## src/rtl/grey_counter.sv

```systemverilog
// -----------------------------------------------------------------------------
// grey_counter
//
// Accumulating counter with a Gray-coded output. On every rising clock edge the
// unsigned step `a` is added to an internal WIDTH-bit binary count. The carry
// out of that addition is registered alongside the count. The output `g` is the
// reflected Gray code of the registered count.
//
// Ports (positional order is fixed for legacy instantiations):
//   a      in  WIDTH  unsigned step added to the count on each rising edge
//   clk    in  1      rising-edge clock
//   reset  in  1      synchronous, active-high; clears count and carry
//   g      out WIDTH  Gray code of the registered count (combinational)
//   c_out  out 1      registered carry-out of the most recent update
// -----------------------------------------------------------------------------
module grey_counter #(
    parameter int WIDTH = 4
) (
    input  logic [WIDTH-1:0] a,
    input  logic             clk,
    input  logic             reset,
    output logic [WIDTH-1:0] g,
    output logic             c_out
);

    logic [WIDTH-1:0] cnt_q;
    logic [WIDTH-1:0] cnt_d;
    logic             c_out_q;
    logic             c_out_d;

    // Explicit ripple-carry adder. carry[0] is the carry-in (always 0), and
    // carry[WIDTH] is the carry-out. That carry-out is 1 exactly when
    // cnt_q + a reaches 2^WIDTH.
    logic [WIDTH:0]   carry;
    logic [WIDTH-1:0] sum;

    assign carry[0] = 1'b0;

    generate
        for (genvar gi = 0; gi < WIDTH; gi++) begin : g_adder
            assign sum[gi]     = cnt_q[gi] ^ a[gi] ^ carry[gi];
            assign carry[gi+1] = (cnt_q[gi] & a[gi])
                               | (cnt_q[gi] & carry[gi])
                               | (a[gi] & carry[gi]);
        end
    endgenerate

    // Reset has priority over the addition. The sum wraps modulo 2^WIDTH
    // because only the low WIDTH bits are kept.
    always_comb begin
        cnt_d   = sum;
        c_out_d = carry[WIDTH];
        if (reset) begin
            cnt_d   = '0;
            c_out_d = 1'b0;
        end
    end

    always_ff @(posedge clk) begin
        cnt_q   <= cnt_d;
        c_out_q <= c_out_d;
    end

    // Binary to Gray conversion: g = cnt ^ (cnt >> 1). The MSB passes through
    // unchanged. Each lower bit is the XOR of a bit with its upper neighbour.
    generate
        for (genvar gi = 0; gi < WIDTH; gi++) begin : g_gray
            if (gi == WIDTH - 1) begin : g_msb
                assign g[gi] = cnt_q[gi];
            end else begin : g_low
                assign g[gi] = cnt_q[gi] ^ cnt_q[gi+1];
            end
        end
    endgenerate

    assign c_out = c_out_q;

endmodule

```

## config.mk

```make
export PLATFORM = ihp-sg13g2
export DESIGN_NAME = grey_counter
export DESIGN_NICKNAME = d
export VERILOG_FILES = /design/src/rtl/grey_counter.sv
export SDC_FILE = /design/constraint.sdc
export NUM_CORES = 1
export LEC_CHECK = 0
export BUFFER_PORTS_ARGS = -buffer_cell sg13g2_buf_1
export CAP_MARGIN = 25
export CORE_AREA = 25 25 88 91
export CTS_BUF_LIST = sg13g2_buf_16
export DETAILED_ROUTE_END_ITERATION = 12
export DIE_AREA = 0 0 113 116
export MAX_ROUTING_LAYER = Metal4
export PLACE_DENSITY = 0.4
export SYNTH_ARGS = -nofsm -noshare
export SYNTH_HDL_FRONTEND = slang
export SYNTH_SLANG_ARGS = --single-unit
```

## constraint.sdc

```tcl
create_clock -name clk -period 1.9 [get_ports clk]
set_clock_uncertainty 0.2 [all_clocks]
set_input_delay 0.38 -clock clk [delete_from_list [all_inputs] [get_ports clk]]
set_output_delay 0.38 -clock clk [all_outputs]
set_load 0.02 [all_outputs]
```

## ihp-sg13g2_excerpts/config.mk

```make
# Excerpt of ihp-sg13g2/config.mk
# The design's config.mk overrides what is set with ?=.
export DONT_USE_CELLS += \
sg13g2_lgcp_1 \
sg13g2_sighold \
sg13g2_slgcp_1 \
sg13g2_dfrbp_2
export IO_PLACER_V ?= Metal2
export IO_PLACER_H ?= Metal3
export MIN_ROUTING_LAYER    ?= Metal2
export MAX_ROUTING_LAYER    ?= Metal5
```

## ihp-sg13g2_excerpts/tech.lef

```lef
# Excerpt of ihp-sg13g2/lef/sg13g2_tech.lef
LAYER Metal1
  TYPE ROUTING ;
  DIRECTION HORIZONTAL ;
  PITCH 0.42 ;
  WIDTH 0.16 ;
END Metal1
LAYER Metal2
  TYPE ROUTING ;
  DIRECTION VERTICAL ;
  PITCH 0.48 ;
  WIDTH 0.20 ;
END Metal2
LAYER Metal3
  TYPE ROUTING ;
  DIRECTION HORIZONTAL ;
  PITCH 0.42 ;
  WIDTH 0.20 ;
END Metal3
LAYER Metal4
  TYPE ROUTING ;
  DIRECTION VERTICAL ;
  PITCH 0.48 ;
  WIDTH 0.20 ;
END Metal4
LAYER Metal5
  TYPE ROUTING ;
  DIRECTION HORIZONTAL ;
  PITCH 0.42 ;
  WIDTH 0.20 ;
END Metal5
# Excerpt of ihp-sg13g2/lef/sg13g2_stdcell.lef
SITE CoreSite
  CLASS CORE ;
  SIZE 0.48 BY 3.78 ;
END CoreSite
```

## ihp-sg13g2_excerpts/setRC.tcl

```tcl
# Excerpt of ihp-sg13g2/setRC.tcl
# kohm/um and pF/um, for estimates until the routed wires are extracted.
set_layer_rc -layer Metal2 -resistance 2.53519E-03 -capacitance 1.69121E-04
set_layer_rc -layer Metal3 -resistance 1.54329E-03 -capacitance 1.82832E-04
set_layer_rc -layer Metal4 -resistance 6.31424E-04 -capacitance 1.66454E-04
set_layer_rc -layer Metal5 -resistance 6.84051E-04 -capacitance 8.57431E-05
set_wire_rc -signal -resistance 2.07259E-03 -capacitance 1.73072E-04
set_wire_rc -clock -resistance 2.48603E-03 -capacitance 1.44812E-04
```

## ihp-sg13g2_excerpts/cells.lib

```liberty
/* Parts of the Liberty data used for synthesis and timing (excerpt, values as in the source). It
   holds, for a selection of cell families, the type with the most instances after synthesis of the
   first run. Some cells of the worst setup path after synthesis of the first run are included. Some
   of that path's arcs have their delay table, with only the index points near the path's slews and
   loads. Where several tables fit an arc's edges, the slowest sets its delay; tables that set no
   delay on this path are left out. Everything else is left out. */
/* ihp-sg13g2/lib/sg13g2_stdcell_typ_1p20V_25C.lib */
library (sg13g2_stdcell_typ_1p20V_25C) {
  delay_model : table_lookup;
  capacitive_load_unit (1,pf);
  leakage_power_unit : "1pW";
  time_unit : "1ns";
  voltage_unit : "1V";
  nom_temperature : 25;
  nom_voltage : 1.2;
  operating_conditions (sg13g2_stdcell_typ_1p20V_25C) {
    process : 1;
    temperature : 25;
    voltage : 1.2;
  }
  lu_table_template (TIMING_DELAY_7x7ds1) {
    variable_1 : input_net_transition;
    variable_2 : total_output_net_capacitance;
  }
  cell (sg13g2_a21oi_1) {
    area : 9.072;
    cell_leakage_power : 114.477;
    pin (Y) {
      direction : "output";
      function : "!((A1*A2)+B1)";
      max_capacitance : 0.3;
      timing () {
        related_pin : "A2";
        timing_sense : negative_unate;
        timing_type : combinational;
        cell_fall (TIMING_DELAY_7x7ds1) {
          index_1 ("0.0966, 0.174, 0.3294");
          index_2 ("0.001, 0.0234");
          values ( \
            "0.0725252, 0.175583", \
            "0.0914559, 0.207923", \
            "0.117786, 0.261257" \
          );
        }
      }
    }
    pin (A1) {
      direction : "input";
      capacitance : 0.00301392;
    }
    pin (A2) {
      direction : "input";
      capacitance : 0.00304949;
    }
    pin (B1) {
      direction : "input";
      capacitance : 0.00287829;
    }
  }
  cell (sg13g2_a22oi_1) {
    area : 10.8486;
    pin (Y) {
      direction : "output";
      function : "!((A1*A2)+(B1*B2))";
      max_capacitance : 0.3;
      timing () {
        related_pin : "A2";
        timing_sense : negative_unate;
        timing_type : combinational;
        when : "(A1 * B1)";
        cell_fall (TIMING_DELAY_7x7ds1) {
          index_1 ("0.0186, 0.0966");
          index_2 ("0.001, 0.0234");
          values ( \
            "0.0483823, 0.143352", \
            "0.0785711, 0.180684" \
          );
        }
      }
    }
    pin (A1) {
      direction : "input";
      capacitance : 0.00310361;
    }
    pin (A2) {
      direction : "input";
      capacitance : 0.00309569;
    }
    pin (B1) {
      direction : "input";
      capacitance : 0.00303787;
    }
    pin (B2) {
      direction : "input";
      capacitance : 0.00301539;
    }
  }
  cell (sg13g2_dfrbpq_1) {
    area : 48.9888;
    cell_leakage_power : 510.516;
    pin (Q) {
      direction : "output";
      function : "IQ";
      max_capacitance : 0.3;
    }
    pin (CLK) {
      direction : "input";
      capacitance : 0.00276968;
    }
    pin (D) {
      direction : "input";
      capacitance : 0.00141962;
    }
    pin (RESET_B) {
      direction : "input";
      capacitance : 0.00508666;
    }
    ff (IQ,IQN) {
      clear : "RESET_B'";
      clocked_on : "CLK";
      next_state : "D";
    }
  }
  cell (sg13g2_nand2_1) {
    area : 7.2576;
    cell_leakage_power : 81.2456;
    pin (Y) {
      direction : "output";
      function : "!(A*B)";
      max_capacitance : 0.3;
    }
    pin (A) {
      direction : "input";
      capacitance : 0.00288593;
    }
    pin (B) {
      direction : "input";
      capacitance : 0.00297812;
    }
  }
  cell (sg13g2_nor2_1) {
    area : 7.2576;
    cell_leakage_power : 82.9235;
    pin (Y) {
      direction : "output";
      function : "!(A+B)";
      max_capacitance : 0.3;
    }
    pin (A) {
      direction : "input";
      capacitance : 0.00304068;
    }
    pin (B) {
      direction : "input";
      capacitance : 0.00291906;
    }
  }
  cell (sg13g2_nor3_2) {
    area : 16.3296;
    pin (Y) {
      direction : "output";
      function : "!(A+B+C)";
      max_capacitance : 0.6;
      timing () {
        related_pin : "B";
        timing_sense : negative_unate;
        timing_type : combinational;
        cell_rise (TIMING_DELAY_7x7ds1) {
          index_1 ("0.0186, 0.0966");
          index_2 ("0.001, 0.0468");
          values ( \
            "0.0646975, 0.269395", \
            "0.0892436, 0.298488" \
          );
        }
      }
    }
    pin (A) {
      direction : "input";
      capacitance : 0.00575969;
    }
    pin (B) {
      direction : "input";
      capacitance : 0.0057518;
    }
    pin (C) {
      direction : "input";
      capacitance : 0.00557185;
    }
  }
  cell (sg13g2_o21ai_1) {
    area : 9.072;
    pin (Y) {
      direction : "output";
      function : "!((A1+A2)*B1)";
      max_capacitance : 0.3;
      timing () {
        related_pin : "A1";
        timing_sense : negative_unate;
        timing_type : combinational;
        cell_rise (TIMING_DELAY_7x7ds1) {
          index_1 ("0.0186, 0.0966");
          index_2 ("0.001, 0.0234");
          values ( \
            "0.0668415, 0.223627", \
            "0.0953483, 0.256032" \
          );
        }
      }
    }
    pin (A1) {
      direction : "input";
      capacitance : 0.00337155;
    }
    pin (A2) {
      direction : "input";
      capacitance : 0.0033406;
    }
    pin (B1) {
      direction : "input";
      capacitance : 0.00320963;
    }
  }
  cell (sg13g2_xnor2_1) {
    area : 14.5152;
    cell_leakage_power : 194.767;
    pin (Y) {
      direction : "output";
      function : "!(A^B)";
      max_capacitance : 0.3;
    }
    pin (A) {
      direction : "input";
      capacitance : 0.00562179;
    }
    pin (B) {
      direction : "input";
      capacitance : 0.00508831;
    }
  }
}
```

## The excerpt's cells in the synthesized netlist of the first run

Cells by type:

| library cell | number | total area (sq um) |
|---|---|---|
| dfrbpq_1 | 5 | 244.9 |
| nor2_1 | 5 | 36.3 |
| xnor2_1 | 4 | 58.1 |
| nand2_1 | 3 | 21.8 |
| a21oi_1 | 2 | 18.1 |
| nor3_2 | 1 | 16.3 |
| a22oi_1 | 1 | 10.8 |
| o21ai_1 | 1 | 9.1 |
| other types (7) | 11 | 121.6 |
| all cells | 33 | 537.0 |

## Slew, load and delay along the worst setup path after synthesis of the first run

No wires, ideal clock.

- Kind: input -> register
- Arrival at the input port: 0.3800 ns

Arc by arc:

| library cell | timing arc | edge in and out | input transition (ns) | fanout | load capacitance (pF) | arc delay (ns) |
|---|---|---|---|---|---|---|
| a22oi_1 | A2 to Y | rise to fall | 0.0000 | 2 | 0.0064 | 0.0634 |
| o21ai_1 | A1 to Y | fall to rise | 0.0718 | 3 | 0.0088 | 0.1416 |
| a21oi_1 | A2 to Y | rise to fall | 0.1247 | 1 | 0.0058 | 0.1023 |
| nor3_2 | B to Y | fall to rise | 0.0646 | 1 | 0.0014 | 0.0810 |

- Arrival: 0.7683 ns
- Required time: 1.5744 ns
- Slack: 0.8060 ns

==> impl_results.md, run 1 <==
* Sw power at 0.0001026 W
* Sequential-to-total area share from yosys stat at 45.61%
* Slew Limit Headroom at 94.40%
* Post-synth cell types at 15
* Synth Warn # at 1
* Final setup violation count at 0
* Crit path max fanout at 5
* Worst hold start: cnt_q[3]
* Grt Metal4 use at 0%
* Ports at 11
* Core Box Area at 4010 µm²
* Worst-margin pin slew at 0.1405 ns
* Metal3 Track Usage GR at 2.408%
* H-tree lvl count at 1
* Number of core rows at 17
* Critical path endpoint category: primary output
* First-pass GRT wire length at 1591 µm
* Final net count at 57
* Synth Instances at 33
* Global router's overall resource usage at 1.782%
* Diode count at 0
* Largest net degree at the start of global routing at 6
* Post-synthesis sequential element count at 5
* Clock Latency Late Sink at 0.12 ns
* Buffers on Ports at 10
* Comb power frac at 14.3%
* Reg2reg start: cnt_q[1]
* Fin crit period at 1.206 ns
* Int Pwr at 0.0004251 W
* Hold-fix buffers, CTS at 0
* Synth area leaders: dfrbpq_1, xnor2_1, xor2_1
* Clock sinks at 5
* DRC at 0
* Final Hold Vio Count at 0
* # Max-Cap Violations at 0
* Yosys top cell area share at 45.61%
* Final ANT Viol Nets at 0
* Synth Area per Inst at 16.27 µm²
* Placed Cells at 46
* Dpl hpwl at 910.8 µm
* Share of layout cells above drive strength 1 at 8.000%
* Fmax at 828.9 MHz
* P&R area growth vs syn at 43.92%
* Clock Tree Buf Depth at 2
* Cell area after synthesis at 537.1 µm²
* Final WL at 1081 µm
* # Taps at 0
* Die ar. at 13110 µm²
* WS Path Type: reg2out
* Die W at 113 µm
* Switching share of power at 19.44%
* Startpoint types: register
* Clock slew at reported path FFs at 0.02 ns
* Gr ovfl total at 0
* Crit path from: cnt_q[1]
* Power per Cell Area at 683.0 nW/µm²
* P_leak at 204.6 nW
* Gr busiest metal: Metal2
* Metal2 capacity usage during global routing at 2.778%
* Tcrit/Tclk final at 63.49%
* DRT iter0 DRCs at 5
* Arr. time, crit path at 0.63 ns
* Via density at 4.660
* Clk network pwr share at 52.8%
* Die Ht at 116 µm
* Clock root cell: buf_16
* Buf/Inv on CP at 1
* Setup TNS at 0 ns
* Area leader, netlist: dfrbpq_1
* Resized Gates After CTS at 0
* RSZ-0062 raised after global routing: no
* CTS tree: done
* Initial Util at 13.39%
* Hold crit path type: reg2reg
* Placer Congestion at 0.5778
* Post-route insts no fill at 50
* CP max-delay cell: dfrbpq_1
* Req. time, crit path at 1.32 ns
* Outcome: finished clean
* Peak supply drop at 5.675 mV
* Top delay family on crit path: flip-flops
* Crit path largest cell delay at 0.24 ns
* Crit-path cells: xor2_1, buf_1
* Drt wl/cell at 21.62 µm
* Post CTS Setup Buffer Count at 0
* Total CTS buffers at 3
* Total number of vias at 233
* Flop pwr share at 32.8%
* Max-fanout violation count at 0
* Vias in the first global route at 269
* Initial antenna violation count at 0
* 1st-pass router iterations at 2
* Pins Over Slew Limit at 0
==> state kept, by name (all words and copies together), names as in the netlist <==
name / flops
cnt_q: 4
c_out: 1
==> per-stage QoR <==
stage	hold slack, ns	power (W)	cell area (µm²)	worst slack [ns]	utilization, %
floorplan	0.1070	0.0002272	566.1	0.8060	-
global placement	0.1551	0.0002526	631.4	0.6530	15.75
detailed placement	0.1561	0.0002524	631.4	0.6519	15.75
CTS	0.1617	0.0005353	772.9	0.6799	19.28
global route	0.1934	0.0005486	772.9	0.6488	19.28
finish	0.1489	0.0005279	772.9	0.6936	19.28
==> final timing paths <==
| check | endpoint | slack [ns] | cells after the start |
|---|---|---|---|
| worst max-delay path | g[1] | 0.69 | 2 |
| worst min register to register | c_out | 0.15 | 2 |
| worst max register to register | cnt_q[3] | 0.85 | 4 |
| worst min-delay path | c_out | 0.15 | 2 |
==> power groups by stage <==
stage	Sequential (W)	Combinational [W]	Clock, W
after detailed placement	0.000175	0.0000779	0
after global placement	0.000174	0.0000781	0
after floorplan	0.000173	0.0000540	0
after CTS	0.000174	0.0000787	0.000283
final	0.000173	0.0000757	0.000279
after global routing	0.000175	0.0000854	0.000288
==> layout make-up <==
| type | count | area, µm² |
|---|---|---|
| fillers | 302 | 3237 |
| multi-input cells | 26 | 277.6 |
| flip-flops and latches | 5 | 244.9 |
| clock buffers | 3 | 136.1 |
| repair buffers | 10 | 72.58 |
| tie cells | 5 | 36.29 |
| clock inverters | 1 | 5.443 |
==> worst register-to-register path, delay by kind of cell, from the launching register on <==
family | cells | stage delay, ns
AND/OR/NAND/NOR | 1 | 0.09
AO/OA/AOI/OAI | 3 | 0.40
flip-flops | 1 | 0.24
==> cells in the final DEF (no fill, tap or decap) <==
master    count
a21oi_1       2
a22oi_1       1
and2_1        1
and3_1        1
buf_1        10
buf_16        3
dfrbpq_1      5
inv_1         1
nand2_1       3
nand3_1       1
nor2_1        5
nor3_2        1
o21ai_1       1
or2_1         2
tiehi         5
xnor2_1       4
xor2_1        4
==> cell families after synthesis <==
| family | synth area share [%] |
|---|---|
| xor+xnor | 21.62 |
| compound gates | 7.088 |
| buf+inv | 1.351 |
| other cells | 1.351 |
| flops | 45.61 |
| simple gates | 22.97 |
==> per-layer routing <==
| layer | up-vias | routed length, µm |
|---|---|---|
| Metal5 | - | 0 |
| Metal4 | 0 | 0 |
| Metal3 | 0 | 459 |
| Metal2 | 91 | 621 |
| Metal1 | 142 | - |
==> cells in the mapped netlist (all sizes together) <==
cell type	n
dfrbpq	5
nand2	3
buf	1
and3	1
a21oi	2
xnor2	4
and2	1
nor3	1
nand3	1
xor2	4
nor2	5
o21ai	1
tiehi	1
or2	2
a22oi	1
(Power assumes the default switching activity.)
==> run 2, diff against run 1 <==
--- a/config.mk
+++ b/config.mk
@@ -12,7 +12,7 @@
 export DETAILED_ROUTE_END_ITERATION = 12
 export DIE_AREA = 0 0 113 116
 export MAX_ROUTING_LAYER = Metal4
-export PLACE_DENSITY = 0.4
+export PLACE_DENSITY = 0.41
 export SYNTH_ARGS = -nofsm -noshare
 export SYNTH_HDL_FRONTEND = slang
 export SYNTH_SLANG_ARGS = --single-unit
==> constraint.sdc (replaced) <==
create_clock -name clk -period 1.1 [get_ports clk]
set_clock_uncertainty 0.2 [all_clocks]
set_input_delay 0.22 -clock clk [delete_from_list [all_inputs] [get_ports clk]]
set_output_delay 0.22 -clock clk [all_outputs]
set_load 0.02 [all_outputs]
==> run 2 against run 1 <==
Effect of this change: hold slack got worse by 0.049 ns; non-clock buffer count rose by 4; total power increased by 75%; first-iteration DRC count rose to 3.8 times the previous value; combinational power grew 89%; sequential cell count stayed put; cell count is 8.0% higher; worst setup slack got worse by 0.65 ns; critical endpoint is now g[0]; via count is 9.4% higher; largest cell class unchanged; critical path depth rose by 1; sequential power up 71%.
==> impl_results.md, run 2 (synthesized netlist as in run 1, its figures left out) <==
* Hold path cells at 2 (unchanged)
* Arr. time, crit path at 0.63 ns (about the same)
* Final Hold Vio Count at 0 (unchanged)
* DRC at 0 (unchanged)
* Core Util, Final at 20.14% (was 19.28%)
* FF-to-FF path depth at 4 (unchanged)
* P&R area growth vs syn at 50.34% (was 43.92%)
* Initial Util at 13.39% (unchanged)
* Placer Congestion at 0.5771 (was 0.5778)
* Clock Tree Buf Depth at 2 (unchanged)
* First-pass GRT wire length at 1634 µm (was 1591 µm)
* Dpl hpwl at 901.7 µm (was 910.8 µm)
* Fillers at 298 (was 302)
* Req. time, crit path at 0.68 ns (was 1.32 ns)
* # Max-Cap Violations at 0 (unchanged)
* Slew Limit Headroom at 94.23% (was 94.40%)
* Clock root cell: buf_16 (unchanged)
* Number of core rows at 17 (unchanged)
* Power per Cell Area at 1142 nW/µm² (was 683.0 nW/µm²)
* Outcome: finished clean (unchanged)
* 1st-pass router iterations at 2 (unchanged)
* Worst-margin pin slew at 0.1446 ns (was 0.1405 ns)
* Startpoint types: register (unchanged)
* Tcrit/Tclk final at 95.60%
* Buffers on Ports at 10 (unchanged)
* Final WL at 1069 µm (was 1081 µm)
* Hold crit path type: in2reg (was reg2reg)
* Largest Register: cnt_q (unchanged)
* Max-fanout violation count at 0 (unchanged)
* Hold-fix buffers, CTS at 0 (unchanged)
* Commonest non-fill, non-tap cell in the layout: buf_1 (unchanged)
* Initial antenna violation count at 0 (unchanged)
* Fmax at 950.9 MHz
* # Taps at 0 (unchanged)
* Most frequent cells in the layout: buf_1, nor2_1, dfrbpq_1, tiehi (unchanged)
* Clock sinks at 5 (unchanged)
* Die ar. at 13110 µm² (unchanged)
* Die Ht at 116 µm (unchanged)
* DRT iter0 DRCs at 19 (was 5)
* Ports at 11 (unchanged)
* H-tree lvl count at 1 (unchanged)
* Clock Latency Late Sink at 0.12 ns (about the same)
* Diode count at 0 (unchanged)
* Max reg flops at 4 (unchanged)
* CTS tree: done (unchanged)
* Core Box Area at 4010 µm² (unchanged)
* Via density at 4.722 (was 4.660)
* WHS at 0.1000 ns (was 0.1489 ns)
* Total number of vias at 255 (was 233)
* Gr ovfl total at 0 (unchanged)
* Clk network pwr share at 52.5% (was 52.8%)
* Comb power frac at 15.5% (was 14.3%)
* Peak supply drop at 7.444 mV (was 5.675 mV)
* Int Pwr at 0.0007420 W (was 0.0004251 W)
* Clock slew at reported path FFs at 0.02 ns (about the same)
* Switching share of power at 19.54% (was 19.44%)
* RSZ-0062 raised after global routing: no (unchanged)
* Final net count at 61 (was 57)
* Global router's overall resource usage at 1.793% (was 1.782%)
* Pins Over Slew Limit at 0 (unchanged)
* Setup TNS at 0 ns (unchanged)
* Sw power at 0.0001802 W (was 0.0001026 W)
* Die W at 113 µm (unchanged)
* Final ANT Viol Nets at 0 (unchanged)
* Share of layout cells above drive strength 1 at 12.96% (was 8.000%)
* Crit path max fanout at 4 (was 5)
* Fin crit period at 1.052 ns
* Flop pwr share at 32.0% (was 32.8%)
* Largest net degree at the start of global routing at 6 (unchanged)
* Post CTS Setup Buffer Count at 0 (unchanged)
* Critical path endpoint category: primary output (unchanged)
* Vias in the first global route at 269 (unchanged)
* Final setup violation count at 0 (unchanged)
* WS Path Type: reg2out (unchanged)
* Total CTS buffers at 3 (unchanged)
* P_leak at 202.1 nW (was 204.6 nW)
* Drt wl/cell at 19.80 µm (was 21.62 µm)
[run 2: cell types whose count changed in the layout (fill, tap and decap cells not counted)]
cell,change
buf_1,+1
buf_2,+3
[run 2: power groups by stage]
stage | combinational, W | sequential [W] | clock, W
floorplan | 0.0000933 | 0.000299 | 0
global placement | 0.000144 | 0.000298 | 0
detailed placement | 0.000144 | 0.000297 | 0
CTS | 0.000145 | 0.000296 | 0.000493
global route | 0.000162 | 0.000299 | 0.000506
finish | 0.000143 | 0.000295 | 0.000484
[run 2: timing repair]
action                                 4_1_cts  5_1_grt
endpoints found under the hold margin        0        0
resized for setup                            0        3
setup endpoints to repair                    0        1
[run 2: critical path: stages (launching register included)]
cell and delay (ns):
dfrbpq_1 0.21, buf_2 0.10, xor2_1 0.10, buf_2 0.11
[run 2: metal layers]
metal   vias up  part of all wire (%)  routed length [µm]  GRT usage (%)
Metal4        0                  0.19                   2              0
Metal5        -                     0                   0              -
Metal2      104                    50                 533          2.250
Metal3        2                    50                 533          2.856
Metal1      149                     -                   -              -
[run 2: final cells by class]
class                   instances  area, µm²  area share (%)
multi-input cells              26      277.6           34.38
flip-flops and latches          5      244.9           30.34
clock buffers                   3      136.1           16.85
repair buffers                 14      107.1           13.26
tie cells                       5      36.29           4.494
clock inverters                 1      5.443          0.6742
[run 2: per-stage QoR]
step | instance area, µm² | worst slack, ns | total power, W | instances
floorplan | 566.1 | 0.1473 | 0.0003925 | 37
global placement | 660.4 | 0.04074 | 0.0004415 | 50
detailed placement | 660.4 | 0.02989 | 0.0004412 | 50
CTS | 802.0 | 0.004251 | 0.0009337 | 54
global route | 807.4 | 0.0005599 | 0.0009673 | 54
finish | 807.4 | 0.04835 | 0.0009225 | 54
[run 2: worst paths after layout]
| check | from | to | slack [ns] |
|---|---|---|---|
| worst max-delay path | cnt_q[1] | g[0] | 0.05 |
| worst min-delay path | reset | c_out | 0.1 |
| worst max register to register | cnt_q[1] | cnt_q[3] | 0.11 |
| worst min register to register | cnt_q[3] | c_out | 0.15 |
==> run 3, diff against run 2 <==
--- a/config.mk
+++ b/config.mk
@@ -7,10 +7,9 @@
 export LEC_CHECK = 0
 export BUFFER_PORTS_ARGS = -buffer_cell sg13g2_buf_1
 export CAP_MARGIN = 25
-export CORE_AREA = 25 25 88 91
-export CTS_BUF_LIST = sg13g2_buf_16
+export CORE_AREA = 18 18 81 84
 export DETAILED_ROUTE_END_ITERATION = 12
-export DIE_AREA = 0 0 113 116
+export DIE_AREA = 0 0 99 102
 export MAX_ROUTING_LAYER = Metal4
 export PLACE_DENSITY = 0.41
 export SYNTH_ARGS = -nofsm -noshare
==> run 3 against run 2 <==
Effect of this change: maximum frequency is 1.2% lower; register-to-register slack got worse by 0.02 ns; core utilization decreased by 2.7 points; design area decreased by 13%; sequential power is 1% higher; clock power fell by 78%; sequential cell count stayed put; critical path type unchanged; largest power group is now sequential cells.
==> impl_results.md, run 3 (synthesized netlist as in run 1, its figures left out) <==
* Final WL at 986 µm (was 1069 µm)
* WS Path Type: reg2out (unchanged)
* Drt wl/cell at 18.96 µm (was 19.80 µm)
* Crit path max fanout at 4 (unchanged)
* 1st-pass router iterations at 3 (was 2)
* Final Hold Vio Count at 0 (unchanged)
* Max-fanout violation count at 0 (unchanged)
* Clock slew at reported path FFs at 0.04 ns (was 0.02 ns)
* Clock Latency Late Sink at 0.15 ns (was 0.12 ns)
* Final net count at 59 (was 61)
* Vias in the first global route at 261 (was 269)
* Total chip power at 0.0005506 W (was 0.0009225 W)
* Initial antenna violation count at 0 (unchanged)
* P_leak at 205.2 nW (was 202.1 nW)
* P&R area growth vs syn at 30.41% (was 50.34%)
* Buffers on Ports at 10 (unchanged)
* DP Worst Slack at 0.008834 ns (was 0.02989 ns)
* Placer Congestion at 0.5689 (was 0.5771)
* DRC at 0 (unchanged)
* H-tree lvl count at 1 (unchanged)
* Gr ovfl total at 0 (unchanged)
* Outcome: finished clean (unchanged)
* Fin crit period at 1.064 ns (was 1.052 ns)
* Pins Over Slew Limit at 0 (unchanged)
* Crit-path cells: buf_8, xor2_1, buf_2 (was buf_2, xor2_1, buf_2)
* Global router's overall resource usage at 2.232% (was 1.793%)
* Clock root cell: buf_2 (was buf_16)
* Die W at 99 µm (was 113 µm)
* # Taps at 0 (unchanged)
* Max reg flops at 4 (unchanged)
* Largest Register: cnt_q (unchanged)
* Total number of vias at 237 (was 255)
* Final Worst Setup Slack at 0.03598 ns (was 0.04835 ns)
* Clock sinks at 5 (unchanged)
* Final setup violation count at 0 (unchanged)
* Core Box Area at 4010 µm² (unchanged)
* Startpoint types: register (unchanged)
* Final ANT Viol Nets at 0 (unchanged)
* Via density at 4.558 (was 4.722)
* Clock Tree Buf Depth at 2 (unchanged)
* Share of layout cells above drive strength 1 at 15.38% (was 12.96%)
* Fmax at 939.8 MHz (was 950.9 MHz)
* Worst-margin pin slew at 0.1614 ns (was 0.1446 ns)
* Total CTS buffers at 3 (unchanged)
* CTS tree: done (unchanged)
* Die Ht at 102 µm (was 116 µm)
* Critical path endpoint category: primary output (unchanged)
* # Max-Cap Violations at 0 (unchanged)
* Hold-fix buffers, CTS at 0 (unchanged)
* Slew Limit Headroom at 93.56% (was 94.23%)
* RSZ-0062 raised after global routing: yes (was no)
* Post CTS Setup Buffer Count at 0 (unchanged)
* Number of core rows at 17 (unchanged)
* Die ar. at 10100 µm² (was 13110 µm²)
* Most frequent cells in the layout: buf_1, nor2_1, tiehi (was buf_1, nor2_1, dfrbpq_1, tiehi)
* Crit path largest cell delay at 0.22 ns (was 0.21 ns)
* DRT iter0 DRCs at 7 (was 19)
* Req. time, crit path at 0.68 ns (about the same)
* Arr. time, crit path at 0.64 ns (was 0.63 ns)
* Ports at 11 (unchanged)
* Largest net degree at the start of global routing at 6 (unchanged)
* Power per Cell Area at 786.1 nW/µm² (was 1142 nW/µm²)
* Hold crit path type: in2reg (unchanged)
* Tcrit/Tclk final at 96.73% (was 95.60%)
* Diode count at 0 (unchanged)
* CP max-delay cell: dfrbpq_2 (was dfrbpq_1)
* Peak supply drop at 1.523 mV (was 7.444 mV)
* First-pass GRT wire length at 1569 µm (was 1634 µm)
* Commonest non-fill, non-tap cell in the layout: buf_1 (unchanged)
* Initial Util at 13.39% (unchanged)
## run 3: metal layers
metal / GRT usage, % / up-vias / wire length [µm]
Metal5: - / - / 0
Metal4: 0 / 0 / 0
Metal3: 3.196 / 0 / 464
Metal2: 3.244 / 93 / 521
Metal1: - / 144 / -
## run 3: area by class of cell
class / instances / area [µm²]
clock buffers: 3 / 27.22
multi-input cells: 26 / 277.6
clock inverters: 1 / 5.443
tie cells: 5 / 36.29
flip-flops and latches: 5 / 248.6
fillers: 311 / 3309
repair buffers: 12 / 105.2
## run 3: stage by stage
stage               area, µm²  hold WS [ns]  setup TNS (ns)  util [%]  instances
finish                  700.4       0.07016               0     17.47         52
global route            700.4       0.08018        -0.01425     17.47         52
CTS                     682.2       0.07710               0     17.01         52
detailed placement      653.2        0.1639               0     16.29         49
global placement        653.2        0.1570               0     16.29         49
floorplan               566.1       0.07272               0         -         37
## run 3: path summary, 6_finish.rpt
kind	endpoint	from	cells after the start	slack (ns)
setup / recovery	g[0]	cnt_q[1]	3	0.04
hold / removal	cnt_q[0]	reset	2	0.07
setup reg to reg	c_out	cnt_q[0]	4	0.09
hold reg to reg	cnt_q[0]	cnt_q[0]	2	0.14
## run 3: critical path, delay by kind of cell (launching register included)
family    cells  cell delay, ns
flops         1            0.22
buf+inv       2            0.19
xor+xnor      1            0.09
## run 3: repair_timing
action | 4_1_cts | 5_1_grt
gates resized for setup | 2 | 3
pin swaps | 0 | 1
setup endpoints to repair | 1 | 3
endpoints found under the hold margin | 0 | 0
## run 3: where the power goes
group	internal (W)	switching (W)	total, W
Sequential	0.000281	0.0000181	0.000299
Clock	0.0000562	0.0000491	0.000106
Combinational	0.0000692	0.0000765	0.000146
